File: src/rtl/fetch_unit.sv
// fetch_unit: front-end fetch stage feeding the decode stage.
//   Generates sequential PCs, issues one instruction-memory read per cycle
//   while queue credits remain, and buffers the returned words with their PCs
//   in a small FIFO. Returned words are predecoded so that direct B/BL
//   redirect the fetch PC and HLT stops fetching. A back-end redirect flushes
//   everything and restarts fetch at the supplied target.
// Ports:
//   in_clk, in_rst             clock (posedge), asynchronous active-high reset
//   out_imem_req/out_imem_addr read request and address (current PC)
//   in_imem_data               instruction word, valid one cycle after a request
//   in_stall                   decode cannot accept; hold the queue head
//   in_redirect/in_redirect_pc back-end redirect and its target
//   out_insnbits/out_pc        instruction and its PC handed to decode
//   out_done                   one-cycle pulse per delivered instruction
//   out_halted                 fetch has stopped after HLT
module fetch_unit #(
  parameter int unsigned QUEUE_DEPTH = 4,
  parameter logic [63:0] RESET_PC    = 64'h0
) (
  input  logic        in_clk,
  input  logic        in_rst,
  output logic        out_imem_req,
  output logic [63:0] out_imem_addr,
  input  logic [31:0] in_imem_data,
  input  logic        in_stall,
  input  logic        in_redirect,
  input  logic [63:0] in_redirect_pc,
  output logic [31:0] out_insnbits,
  output logic [63:0] out_pc,
  output logic        out_done,
  output logic        out_halted
);

  localparam int unsigned PTR_W = (QUEUE_DEPTH > 1) ? $clog2(QUEUE_DEPTH) : 1;
  localparam int unsigned CNT_W = $clog2(QUEUE_DEPTH + 1);

  typedef enum logic [0:0] {
    ST_RUN  = 1'b0,
    ST_HALT = 1'b1
  } state_e;

  state_e           state_q;
  logic [63:0]      pc_q;
  logic             inflight_q;
  logic [63:0]      inflight_pc_q;
  logic [PTR_W-1:0] rd_ptr_q;
  logic [PTR_W-1:0] wr_ptr_q;
  logic [CNT_W-1:0] count_q;
  logic [31:0]      insn_q     [QUEUE_DEPTH];
  logic [63:0]      insn_pc_q  [QUEUE_DEPTH];

  logic             credit_ok;
  logic             issue;
  logic             push;
  logic             pop;
  logic             is_branch;
  logic             is_hlt;
  logic [63:0]      br_target;

  // A request is only made when a queue slot is guaranteed for its response,
  // counting the one response that may already be in flight.
  assign credit_ok = ({1'b0, count_q} + {{CNT_W{1'b0}}, inflight_q})
                     < (CNT_W + 1)'(QUEUE_DEPTH);
  assign issue     = (state_q == ST_RUN) & ~in_rst & ~in_redirect & credit_ok;

  assign out_imem_req  = issue;
  assign out_imem_addr = pc_q;

  // The in-flight flag is cleared whenever a response must be squashed, so a
  // valid response is simply "something in flight and no redirect now".
  assign push = inflight_q & ~in_redirect;
  assign pop  = (count_q != {CNT_W{1'b0}}) & ~in_stall & ~in_redirect;

  assign is_branch = (in_imem_data[31:26] == 6'b000101) |
                     (in_imem_data[31:26] == 6'b100101);
  assign is_hlt    = (in_imem_data[31:21] == 11'b11010100010) &
                     (in_imem_data[4:0] == 5'b00000);
  // imm26 is a word offset: sign-extend from bit 25 and scale by 4.
  assign br_target = inflight_pc_q +
                     {{36{in_imem_data[25]}}, in_imem_data[25:0], 2'b00};

  // Fetch FSM, PC, in-flight tracking, queue pointers and registered outputs.
  always_ff @(posedge in_clk or posedge in_rst) begin
    if (in_rst) begin
      state_q       <= ST_RUN;
      pc_q          <= RESET_PC;
      inflight_q    <= 1'b0;
      inflight_pc_q <= 64'h0;
      rd_ptr_q      <= {PTR_W{1'b0}};
      wr_ptr_q      <= {PTR_W{1'b0}};
      count_q       <= {CNT_W{1'b0}};
      out_insnbits  <= 32'h0;
      out_pc        <= 64'h0;
      out_done      <= 1'b0;
      out_halted    <= 1'b0;
    end else if (in_redirect) begin
      state_q    <= ST_RUN;
      pc_q       <= in_redirect_pc;
      inflight_q <= 1'b0;
      rd_ptr_q   <= {PTR_W{1'b0}};
      wr_ptr_q   <= {PTR_W{1'b0}};
      count_q    <= {CNT_W{1'b0}};
      out_done   <= 1'b0;
      out_halted <= 1'b0;
    end else begin
      // Predecode of the arriving word overrides a request made this cycle:
      // that request is on the wrong path, so it is dropped by not marking
      // it in flight.
      if (push && is_branch) begin
        pc_q       <= br_target;
        inflight_q <= 1'b0;
      end else if (push && is_hlt) begin
        state_q    <= ST_HALT;
        out_halted <= 1'b1;
        inflight_q <= 1'b0;
      end else if (issue) begin
        pc_q          <= pc_q + 64'd4;
        inflight_q    <= 1'b1;
        inflight_pc_q <= pc_q;
      end else begin
        inflight_q <= 1'b0;
      end

      if (push) begin
        wr_ptr_q <= wr_ptr_q + PTR_W'(1);
      end else begin
        wr_ptr_q <= wr_ptr_q;
      end

      if (pop) begin
        rd_ptr_q     <= rd_ptr_q + PTR_W'(1);
        out_insnbits <= insn_q[rd_ptr_q];
        out_pc       <= insn_pc_q[rd_ptr_q];
        out_done     <= 1'b1;
      end else begin
        out_done <= 1'b0;
      end

      case ({push, pop})
        2'b10:   count_q <= count_q + CNT_W'(1);
        2'b01:   count_q <= count_q - CNT_W'(1);
        default: count_q <= count_q;
      endcase
    end
  end

  // Queue storage; contents are only meaningful between the pointers.
  always_ff @(posedge in_clk) begin
    if (push) begin
      insn_q[wr_ptr_q]    <= in_imem_data;
      insn_pc_q[wr_ptr_q] <= inflight_pc_q;
    end
  end

endmodule

File: config.mk
export PLATFORM = asap7
export DESIGN_NAME = fetch_unit
export DESIGN_NICKNAME = d
export VERILOG_FILES = /design/src/rtl/fetch_unit.sv
export SDC_FILE = /design/constraint.sdc
export NUM_CORES = 1
export LEC_CHECK = 0
export ABC_AREA = 1
export BUFFER_PORTS_ARGS = -buffer_cell BUFx2_ASAP7_75t_R
export CAP_MARGIN = 20
export CORE_MARGIN = 1.2
export CORE_UTILIZATION = 52
export CORNER = WC
export CTS_BUF_LIST = BUFx16f_ASAP7_75t_R
export CTS_CLUSTER_DIAMETER = 50
export DETAILED_ROUTE_END_ITERATION = 12
export PLACE_DENSITY_LB_ADDON = 0.05
export SLEW_MARGIN = 5
export SYNTH_ARGS = -nofsm -noshare
export SYNTH_HDL_FRONTEND = slang
export SYNTH_SLANG_ARGS = --single-unit
File: constraint.sdc
# times in ps, capacitances in fF
create_clock -name in_clk -period 2020 [get_ports in_clk]
set_clock_uncertainty 5 [all_clocks]
set_input_delay 0 -clock in_clk [delete_from_list [all_inputs] [get_ports in_clk]]
set_output_delay 0 -clock in_clk [all_outputs]
set_load 0.5 [all_outputs]
==> summary.txt, run 1 <==
Cells and area
  – Number of fill cells in the layout: between 5000 and 6000
  – Fin nets: between 4000 and 5000
  – Most frequent cells in the layout: AO21x1, BUFx2, NOR2x1
  – Area Growth Syn to Fin: 12.5%
  – FF+latch area: 201 µm²
  – Share of cells above drive strength 1: 0.221
  – Final instance area: between 500 and 600 µm²
  – Commonest non-fill, non-tap cell in the layout: AO21x1
  – Inserted Diodes: 0
  – Multi-input logic area: about 270 µm²

Power
  – Clock share of power: 0.157
  – Static leakage: between 6000 and 7000 nW
  – Pwr Density: 2370 nW/µm²
  – Total chip power: 1.37 mW
  – Flop pwr share: 0.391
  – Comb pwr share: 0.451
  – Sw Share: 0.373
  – Max VDD drop: approximately 0.0010 V
  – Psw: 0.511 mW
  – Power Internal: about 0.85 mW

Route
  – Initial DRC Count: between 800 and 900
  – Routed via count: 37600
  – Routed len/inst: approximately 2.4 µm
  – M2 Wirelength: roughly 5.5 mm
  – # DRC: 0
  – Via density per instance: between 7 and 8
  – M4 Routed Length: roughly 1.3 mm
  – Final wirelength: 12.4 mm
  – Antenna-violating nets left: 0
  – DRT Pass-1 Iters: 5
  – Routed wl M3: around 5.5 mm

STA
  – Fin. max-slew vios: 40
  – Tcrit/Tclk final: 0.442
  – Fmax: roughly 1.1 GHz
  – Final setup violation count: 0
  – Final hold violation count: 0
  – Setup_tns: 0 ps
  – RSZ-0062 raised after global routing: false
  – Slew margin rel.: -0.101
  – Final worst path period need: a little under 900 ps
  – Worst-Margin Slew: approximately 350 ps

Critical path
  – Crit path top cell by count: NOR2x1
  – Max incr delay on CP: between 100 and 150 ps
  – Crit-path slowest cell: BUFx5
  – Startpoint Class: register
  – Buf/Inv on CP: 4
  – Worst flop-to-flop path startpoint: inflight_q
  – CP Capture Type: register
  – Worst Path Required: ~2100 ps
  – CP delay by family, top: buffers and inverters
  – CP max FO: a little under 80
  – Worst Path Arrival: between 900 and 1000 ps
  – Crit-path cells: NOR2x1, INVx1, OR4x1, INVx3, NOR2x1, BUFx3, BUFx5, NOR2x1, AO21x1
  – RR Endpoint: inflight_pc_q[47]
  – Cell depth of the worst flop-to-flop path: 9
  – Crit path kind: register to register
  – Reg2reg setup slack: ~1100 ps

Worst hold path
  – HP Start: in_stall
  – Hold Path Sink: out_pc[5]
  – Hold depth: 5
  – Worst min-delay path category: primary input to register

Global route
  – Overall Global Routing Usage: 0.127
  – First-pass GRT wire length: about 19 mm
  – M4 usage: 0.0278
  – Overflow after GRT: 0
  – Grt M3 use: 0.229
  – Vias in the first global route: 32600
  – Largest net degree at the start of global routing: between 100 and 150
  – M2 Track Usage GR: 0.352
  – GRT busiest layer: M2

Placement
  – Detail Placement HPWL: about 8.7 mm
  – Port bufs: approximately 260
  – DP Area: between 500 and 600 µm²
  – Final Wtd Congestion: 0.612

Clock tree
  – Post-CTS Resized: 0
  – Clock sinks: 618
  – Clk root buf: BUFx16f
  – # H-tree levels: 2
  – Clock Path Buffers: 3
  – CTS tree: built
  – CTS buffer count: 37
  – Later-pin clock latency in the skew report: 115 ps
  – Clock-pin slew on the worst setup and hold paths: 22 ps
  – Post-CTS Hold Fix Bufs: 374
  – Setup Fix Bufs, Post-CTS: 0

Job
  – Maxcap violations: 0

Status
  – Status: finished, violations left
  – Violated checks: slew limit

Synth
  – Synth area leaders: DFFHQNx1, AO21x1, DFFASRHQNx1
  – Synth Register Bits: 618
  – Post-Synthesis Cell Area: around 500 µm²
  – Syn Inst Count: 4066
  – Sequential-to-total area share from yosys stat: 0.391
  – Share of the synthesized area in the top cell type: 0.218
  – Avg Cell Area, Syn: roughly 0.13 µm²
  – Synthesis Warnings: 1
  – Synth area leader: DFFHQNx1
  – Netlist cell types: 46

Floorplan
  – Initial Util: 0.528
  – Die ar.: around 1100 µm²
  – Die Wd: 33.8 µm
  – Die Y: 33.8 µm
  – Core Rows: approximately 120
  – Ports: about 260
  – Area of the core: around 1000 µm²
## sequential cells by signal, indices dropped and copies added, names as in the netlist, 2 cells and up
signal and count:
insn_q 128, insn_pc_q 256, wr_ptr_q 2, rd_ptr_q 2, out_imem_addr 64, out_insnbits 32
out_pc 64, count_q 3, inflight_pc_q 64
## final cells by class
| type | count | area share |
|---|---|---|
| clock buffers | 40 | 0.0222 |
| clock inverters | 28 | 0.00422 |
| flip-flops and latches | 618 | 0.348 |
| well taps | 288 | 0.0146 |
| repair buffers | 676 | 0.0878 |
| multi-input cells | 2787 | 0.474 |
| inverters | 404 | 0.0315 |
| tie cells | 234 | 0.0177 |
## power groups by stage
stage / Sequential [mW] / Clock, mW / Combinational, mW
floorplan: 0.531 / 0 / 0.498
global placement: 0.543 / 0 / 0.592
detailed placement: 0.543 / 0 / 0.594
CTS: 0.535 / 0.218 / 0.616
global route: 0.542 / 0.226 / 0.650
finish: 0.535 / 0.216 / 0.618
## tightest hold or removal path, stage by stage
cell and delay [ps]:
BUFx2 25, NOR2x1 15, NAND2x1 20, INVx4 52, OAI21x1 30
## Yosys cell counts, drive strengths merged
| master | count |
|---|---|
| DFFASRHQN | 234 |
| FA | 2 |
| NAND2 | 213 |
| AO32 | 3 |
| XOR2 | 77 |
| AOI211 | 5 |
| AO22 | 5 |
| DFFHQN | 384 |
| AOI22 | 6 |
| XNOR2 | 34 |
| OR5 | 1 |
| INV | 404 |
| OR3 | 11 |
| AOI21 | 193 |
| AND2 | 84 |
| AND5 | 1 |
| TIEHI | 1 |
| AND4 | 3 |
| OA22 | 1 |
| NAND3 | 14 |
| OAI22 | 10 |
| OA211 | 4 |
| BUF | 256 |
| OA21 | 68 |
| OR4 | 13 |
| NOR3 | 1 |
| NOR2 | 625 |
| AO21 | 1022 |
| OR2 | 15 |
| OAI21 | 335 |
| AND3 | 41 |
## metrics by stage
| stage | setup slack [ps] | std cells | util | hold WS (ps) |
|---|---|---|---|---|
| global route | 1095 | 5075 | 0.593 | 7.93 |
| global placement | 1177 | 4633 | 0.550 | 16.5 |
| CTS | 1154 | 5075 | 0.593 | 0.116 |
| finish | 1127 | 5075 | 0.593 | 9.16 |
| detailed placement | 1162 | 4633 | 0.550 | 16.1 |
| floorplan | 459 | 4299 | - | 4.72 |
## per-layer routing
| layer | share of wire | up-vias |
|---|---|---|
| M7 | 0 | - |
| M6 | 0 | 0 |
| M5 | 0.016 | 2 |
| M4 | 0.10 | 173 |
| M3 | 0.44 | 2142 |
| M2 | 0.44 | 20800 |
| M1 | - | 14500 |
## logic make-up after synthesis
family | count (synthesis) | share of synthesized area
AOI/OAI and AO/OA | 1652 | 0.317
xor gates and xnor gates | 111 | 0.0348
adders and majority gates | 2 | 0.000796
buffers and inverters | 660 | 0.0753
DFF | 618 | 0.391
other | 1 | 0.0000853
and+or+nand+nor | 1022 | 0.181
## how the worst max path moves through the flow
stage / slack [ps] / start / depth (start not counted) / end
2_1_floorplan: 459 / in_rst / 8 / out_imem_addr[19]
3_3_place_gp: 1177 / inflight_q / 9 / inflight_pc_q[48]
3_5_place_dp: 1162 / inflight_q / 9 / inflight_pc_q[54]
4_1_cts: 1154 / inflight_q / 9 / inflight_pc_q[54]
5_1_grt: 1095 / inflight_q / 9 / inflight_pc_q[54]
6_report: 1127 / inflight_q / 9 / inflight_pc_q[47]
Power figures use the tool's default switching activity.
==> inputs of run 2 (changes only) <==
==> constraint.sdc (replaced) <==
# times in ps, capacitances in fF
create_clock -name in_clk -period 750 [get_ports in_clk]
set_clock_uncertainty 5 [all_clocks]
set_input_delay 0 -clock in_clk [delete_from_list [all_inputs] [get_ports in_clk]]
set_output_delay 0 -clock in_clk [all_outputs]
set_load 0.5 [all_outputs]
==> run 2 against run 1 <==
Compared with the run above: the run now ends clean; setup slack worse by 1100 ps; worst hold slack worse by 2.2 ps; sequential share of layout area is 0.12 points lower.
==> summary.txt, run 2 (synthesis results as in run 1) <==
Job
  – Maxcap violations: 0 (unchanged)

Floorplan
  – Die Y: 33.8 µm (unchanged)
  – Initial Util: 0.528 (unchanged)
  – Die ar.: 1140 µm² (unchanged)
  – Area of the core: 972 µm² (unchanged)
  – Ports: 263 (unchanged)
  – Core Rows: 115 (unchanged)
  – Die Wd: 33.8 µm (unchanged)

Critical path
  – Worst Path Arrival: 776 ps (was 988 ps)
  – Buf/Inv on CP: 5 (was 4)
  – Worst Path Required: 821 ps (was 2116 ps)
  – Max incr delay on CP: 119 ps (was 147 ps)
  – CP delay by family, top: buffers and inverters (unchanged)
  – Reg2reg setup slack: 46 ps (was 1127 ps)
  – Crit-path cells: NOR2x1, INVx1, OR4x1, AND2x2, NAND2x2, BUFx6f, BUFx6f, OAI21x1, BUFx2, OAI21x1, BUFx2 (was NOR2x1, INVx1, OR4x1, INVx3, NOR2x1, BUFx3, BUFx5, NOR2x1, AO21x1)
  – Crit-path slowest cell: DFFASRHQNx1 (was BUFx5)
  – CP max FO: 30 (was 77)
  – Startpoint Class: register (unchanged)
  – Crit path kind: register to register (unchanged)
  – CP Capture Type: register (unchanged)

STA
  – Worst-Margin Slew: 279 ps (was 352 ps)
  – Fmax: 1.42 GHz (was 1.12 GHz)
  – Final worst path period need: 704 ps (was 893 ps)
  – Slew margin rel.: 0.129 (was -0.101)
  – Final setup violation count: 0 (unchanged)
  – Final worst slack: 45.6 ps (was 1127 ps)
  – Final hold slack: 6.92 ps (was 9.16 ps)
  – Fin. max-slew vios: 0 (was 40)
  – Setup_tns: 0 ps (unchanged)
  – Tcrit/Tclk final: 0.939 (was 0.442)
  – Final hold violation count: 0 (unchanged)
  – RSZ-0062 raised after global routing: false (unchanged)

Cells and area
  – Area Growth Syn to Fin: 12.9% (was 12.5%)
  – Fin nets: 4886 (was 4860)
  – Number of fill cells in the layout: 5480 (was 5448)
  – Final Core Density: 0.595 (was 0.593)
  – Inserted Diodes: 0 (unchanged)
  – Final instance area: 579 µm² (was 577 µm²)
  – Share of cells above drive strength 1: 0.226 (was 0.221)
  – Top Registers: insn_pc_q x256, insn_q x128 (unchanged)
  – Largest register FFs: 256 (unchanged)
  – Top reg by flops: insn_pc_q (unchanged)
  – Commonest non-fill, non-tap cell in the layout: AO21x1 (unchanged)
  – Most frequent cells in the layout: AO21x1, BUFx2, NOR2x1 (unchanged)

Clock tree
  – Clock sinks: 618 (unchanged)
  – CTS buffer count: 37 (unchanged)
  – Clk root buf: BUFx16f (unchanged)
  – CTS tree: built (unchanged)
  – Later-pin clock latency in the skew report: 114 ps (was 115 ps)
  – Setup Fix Bufs, Post-CTS: 0 (unchanged)
  – Clock-pin slew on the worst setup and hold paths: 24 ps (was 22 ps)
  – # H-tree levels: 2 (unchanged)
  – Clock Path Buffers: 3 (unchanged)

Route
  – M2 Wirelength: 5.52 mm (was 5.46 mm)
  – Routed wl M3: 5.55 mm (was 5.46 mm)
  – Top sig layer: M5
  – Initial DRC Count: 773 (was 857)
  – Via density per instance: 7.46 (was 7.40)
  – DRT Pass-1 Iters: 4 (was 5)
  – # DRC: 0 (unchanged)
  – Final wirelength: 12.7 mm (was 12.4 mm)
  – Routed via count: 38000 (was 37600)
  – M4 Routed Length: 1.42 mm (was 1.26 mm)
  – Routed len/inst: 2.49 µm (was 2.44 µm)
  – Antenna-violating nets left: 0 (unchanged)

Global route
  – Overall Global Routing Usage: 0.130 (was 0.127)
  – Largest net degree at the start of global routing: 98 (was 101)
  – Vias in the first global route: 33300 (was 32600)
  – First-pass GRT wire length: 19.1 mm (was 18.6 mm)
  – Overflow after GRT: 0 (unchanged)

Power
  – Static leakage: 6130 nW (was 6070 nW)
  – Pwr Density: 6340 nW/µm² (was 2370 nW/µm²)
  – Max VDD drop: 0.00258 V (was 0.00101 V)

Placement
  – Final Wtd Congestion: 0.590 (was 0.612)
  – Placement Setup Slack: 80.1 ps (was 1162 ps)
  – Detail Placement HPWL: 9.08 mm (was 8.71 mm)
  – Port bufs: 262 (unchanged)
  – DP Area: 538 µm² (was 535 µm²)

Worst hold path
  – Worst min-delay path category: primary input to asynchronous set/reset pin (was primary input to register)

Status
  – Status: finished, final reports clean (was finished, violations left)
run 2: cell count changes in the layout (fill, tap and decap cells not counted), sizes merged:
cell / before / now
BUF: 716 / 742
CKINVDC: 2 / 1
run 2: layout make-up:
| cell class | instances | area, µm² | share of cell area |
|---|---|---|---|
| Timing Repair Buffer | 702 | 53.0 | 0.0915 |
| Clock inverter | 27 | 1.97 | 0.00340 |
| Tie cell | 234 | 10.2 | 0.0177 |
| Clock buffer | 40 | 12.8 | 0.0222 |
| Multi-Input combinational cell | 2787 | 274 | 0.473 |
| Sequential cell | 618 | 201 | 0.347 |
| Tap cell | 288 | 8.40 | 0.0145 |
| Inverter | 404 | 18.3 | 0.0315 |
run 2: what timing repair did:
| item | CTS | global route |
|---|---|---|
| hold buffers | 367 | 0 |
| gates resized for setup | 0 | 0 |
| hold endpoints to repair | 271 | 0 |
run 2: worst min-delay path, stage by stage:
cell and delay (ps):
BUFx2 23, BUFx2 27, BUFx2 38, INVx11 17
BUFx2 64
run 2: power by group:
part / switching, mW / internal [mW] / leakage, nW
clock: 0.279 / 0.296 / 307
sequential: 0.220 / 1.21 / 1780
combinational: 0.874 / 0.786 / 4040
total: 1.37 / 2.29 / 6130
run 2: worst paths after layout:
path | from | endpoint | depth (start not counted)
max | inflight_q | out_imem_addr[50] | 11
min | in_rst | out_insnbits[31] | 5
max reg2reg | inflight_q | out_imem_addr[50] | 11
min reg2reg | out_insnbits[2] | out_insnbits[2] | 1
max in group asynchronous | in_rst | out_imem_addr[6] | 6
min in group in_clk | in_imem_data[21] | insn_q[2][21] | 4
run 2: per-layer routing:
layer,GRT usage,vias up
M6,0,0
M5,0.0155,0
M7,0,-
M4,0.0321,194
M2,0.356,21100
M3,0.237,2181
M1,-,14600
run 2: through the flow:
| step | instances | power (mW) |
|---|---|---|
| 3_5_place_dp | 4666 | 3.05 |
| 3_3_place_gp | 4666 | 3.05 |
| 5_1_grt | 5100 | 3.80 |
| 6_report | 5100 | 3.67 |
| 4_1_cts | 5100 | 3.67 |
| 2_1_floorplan | 4299 | 2.76 |
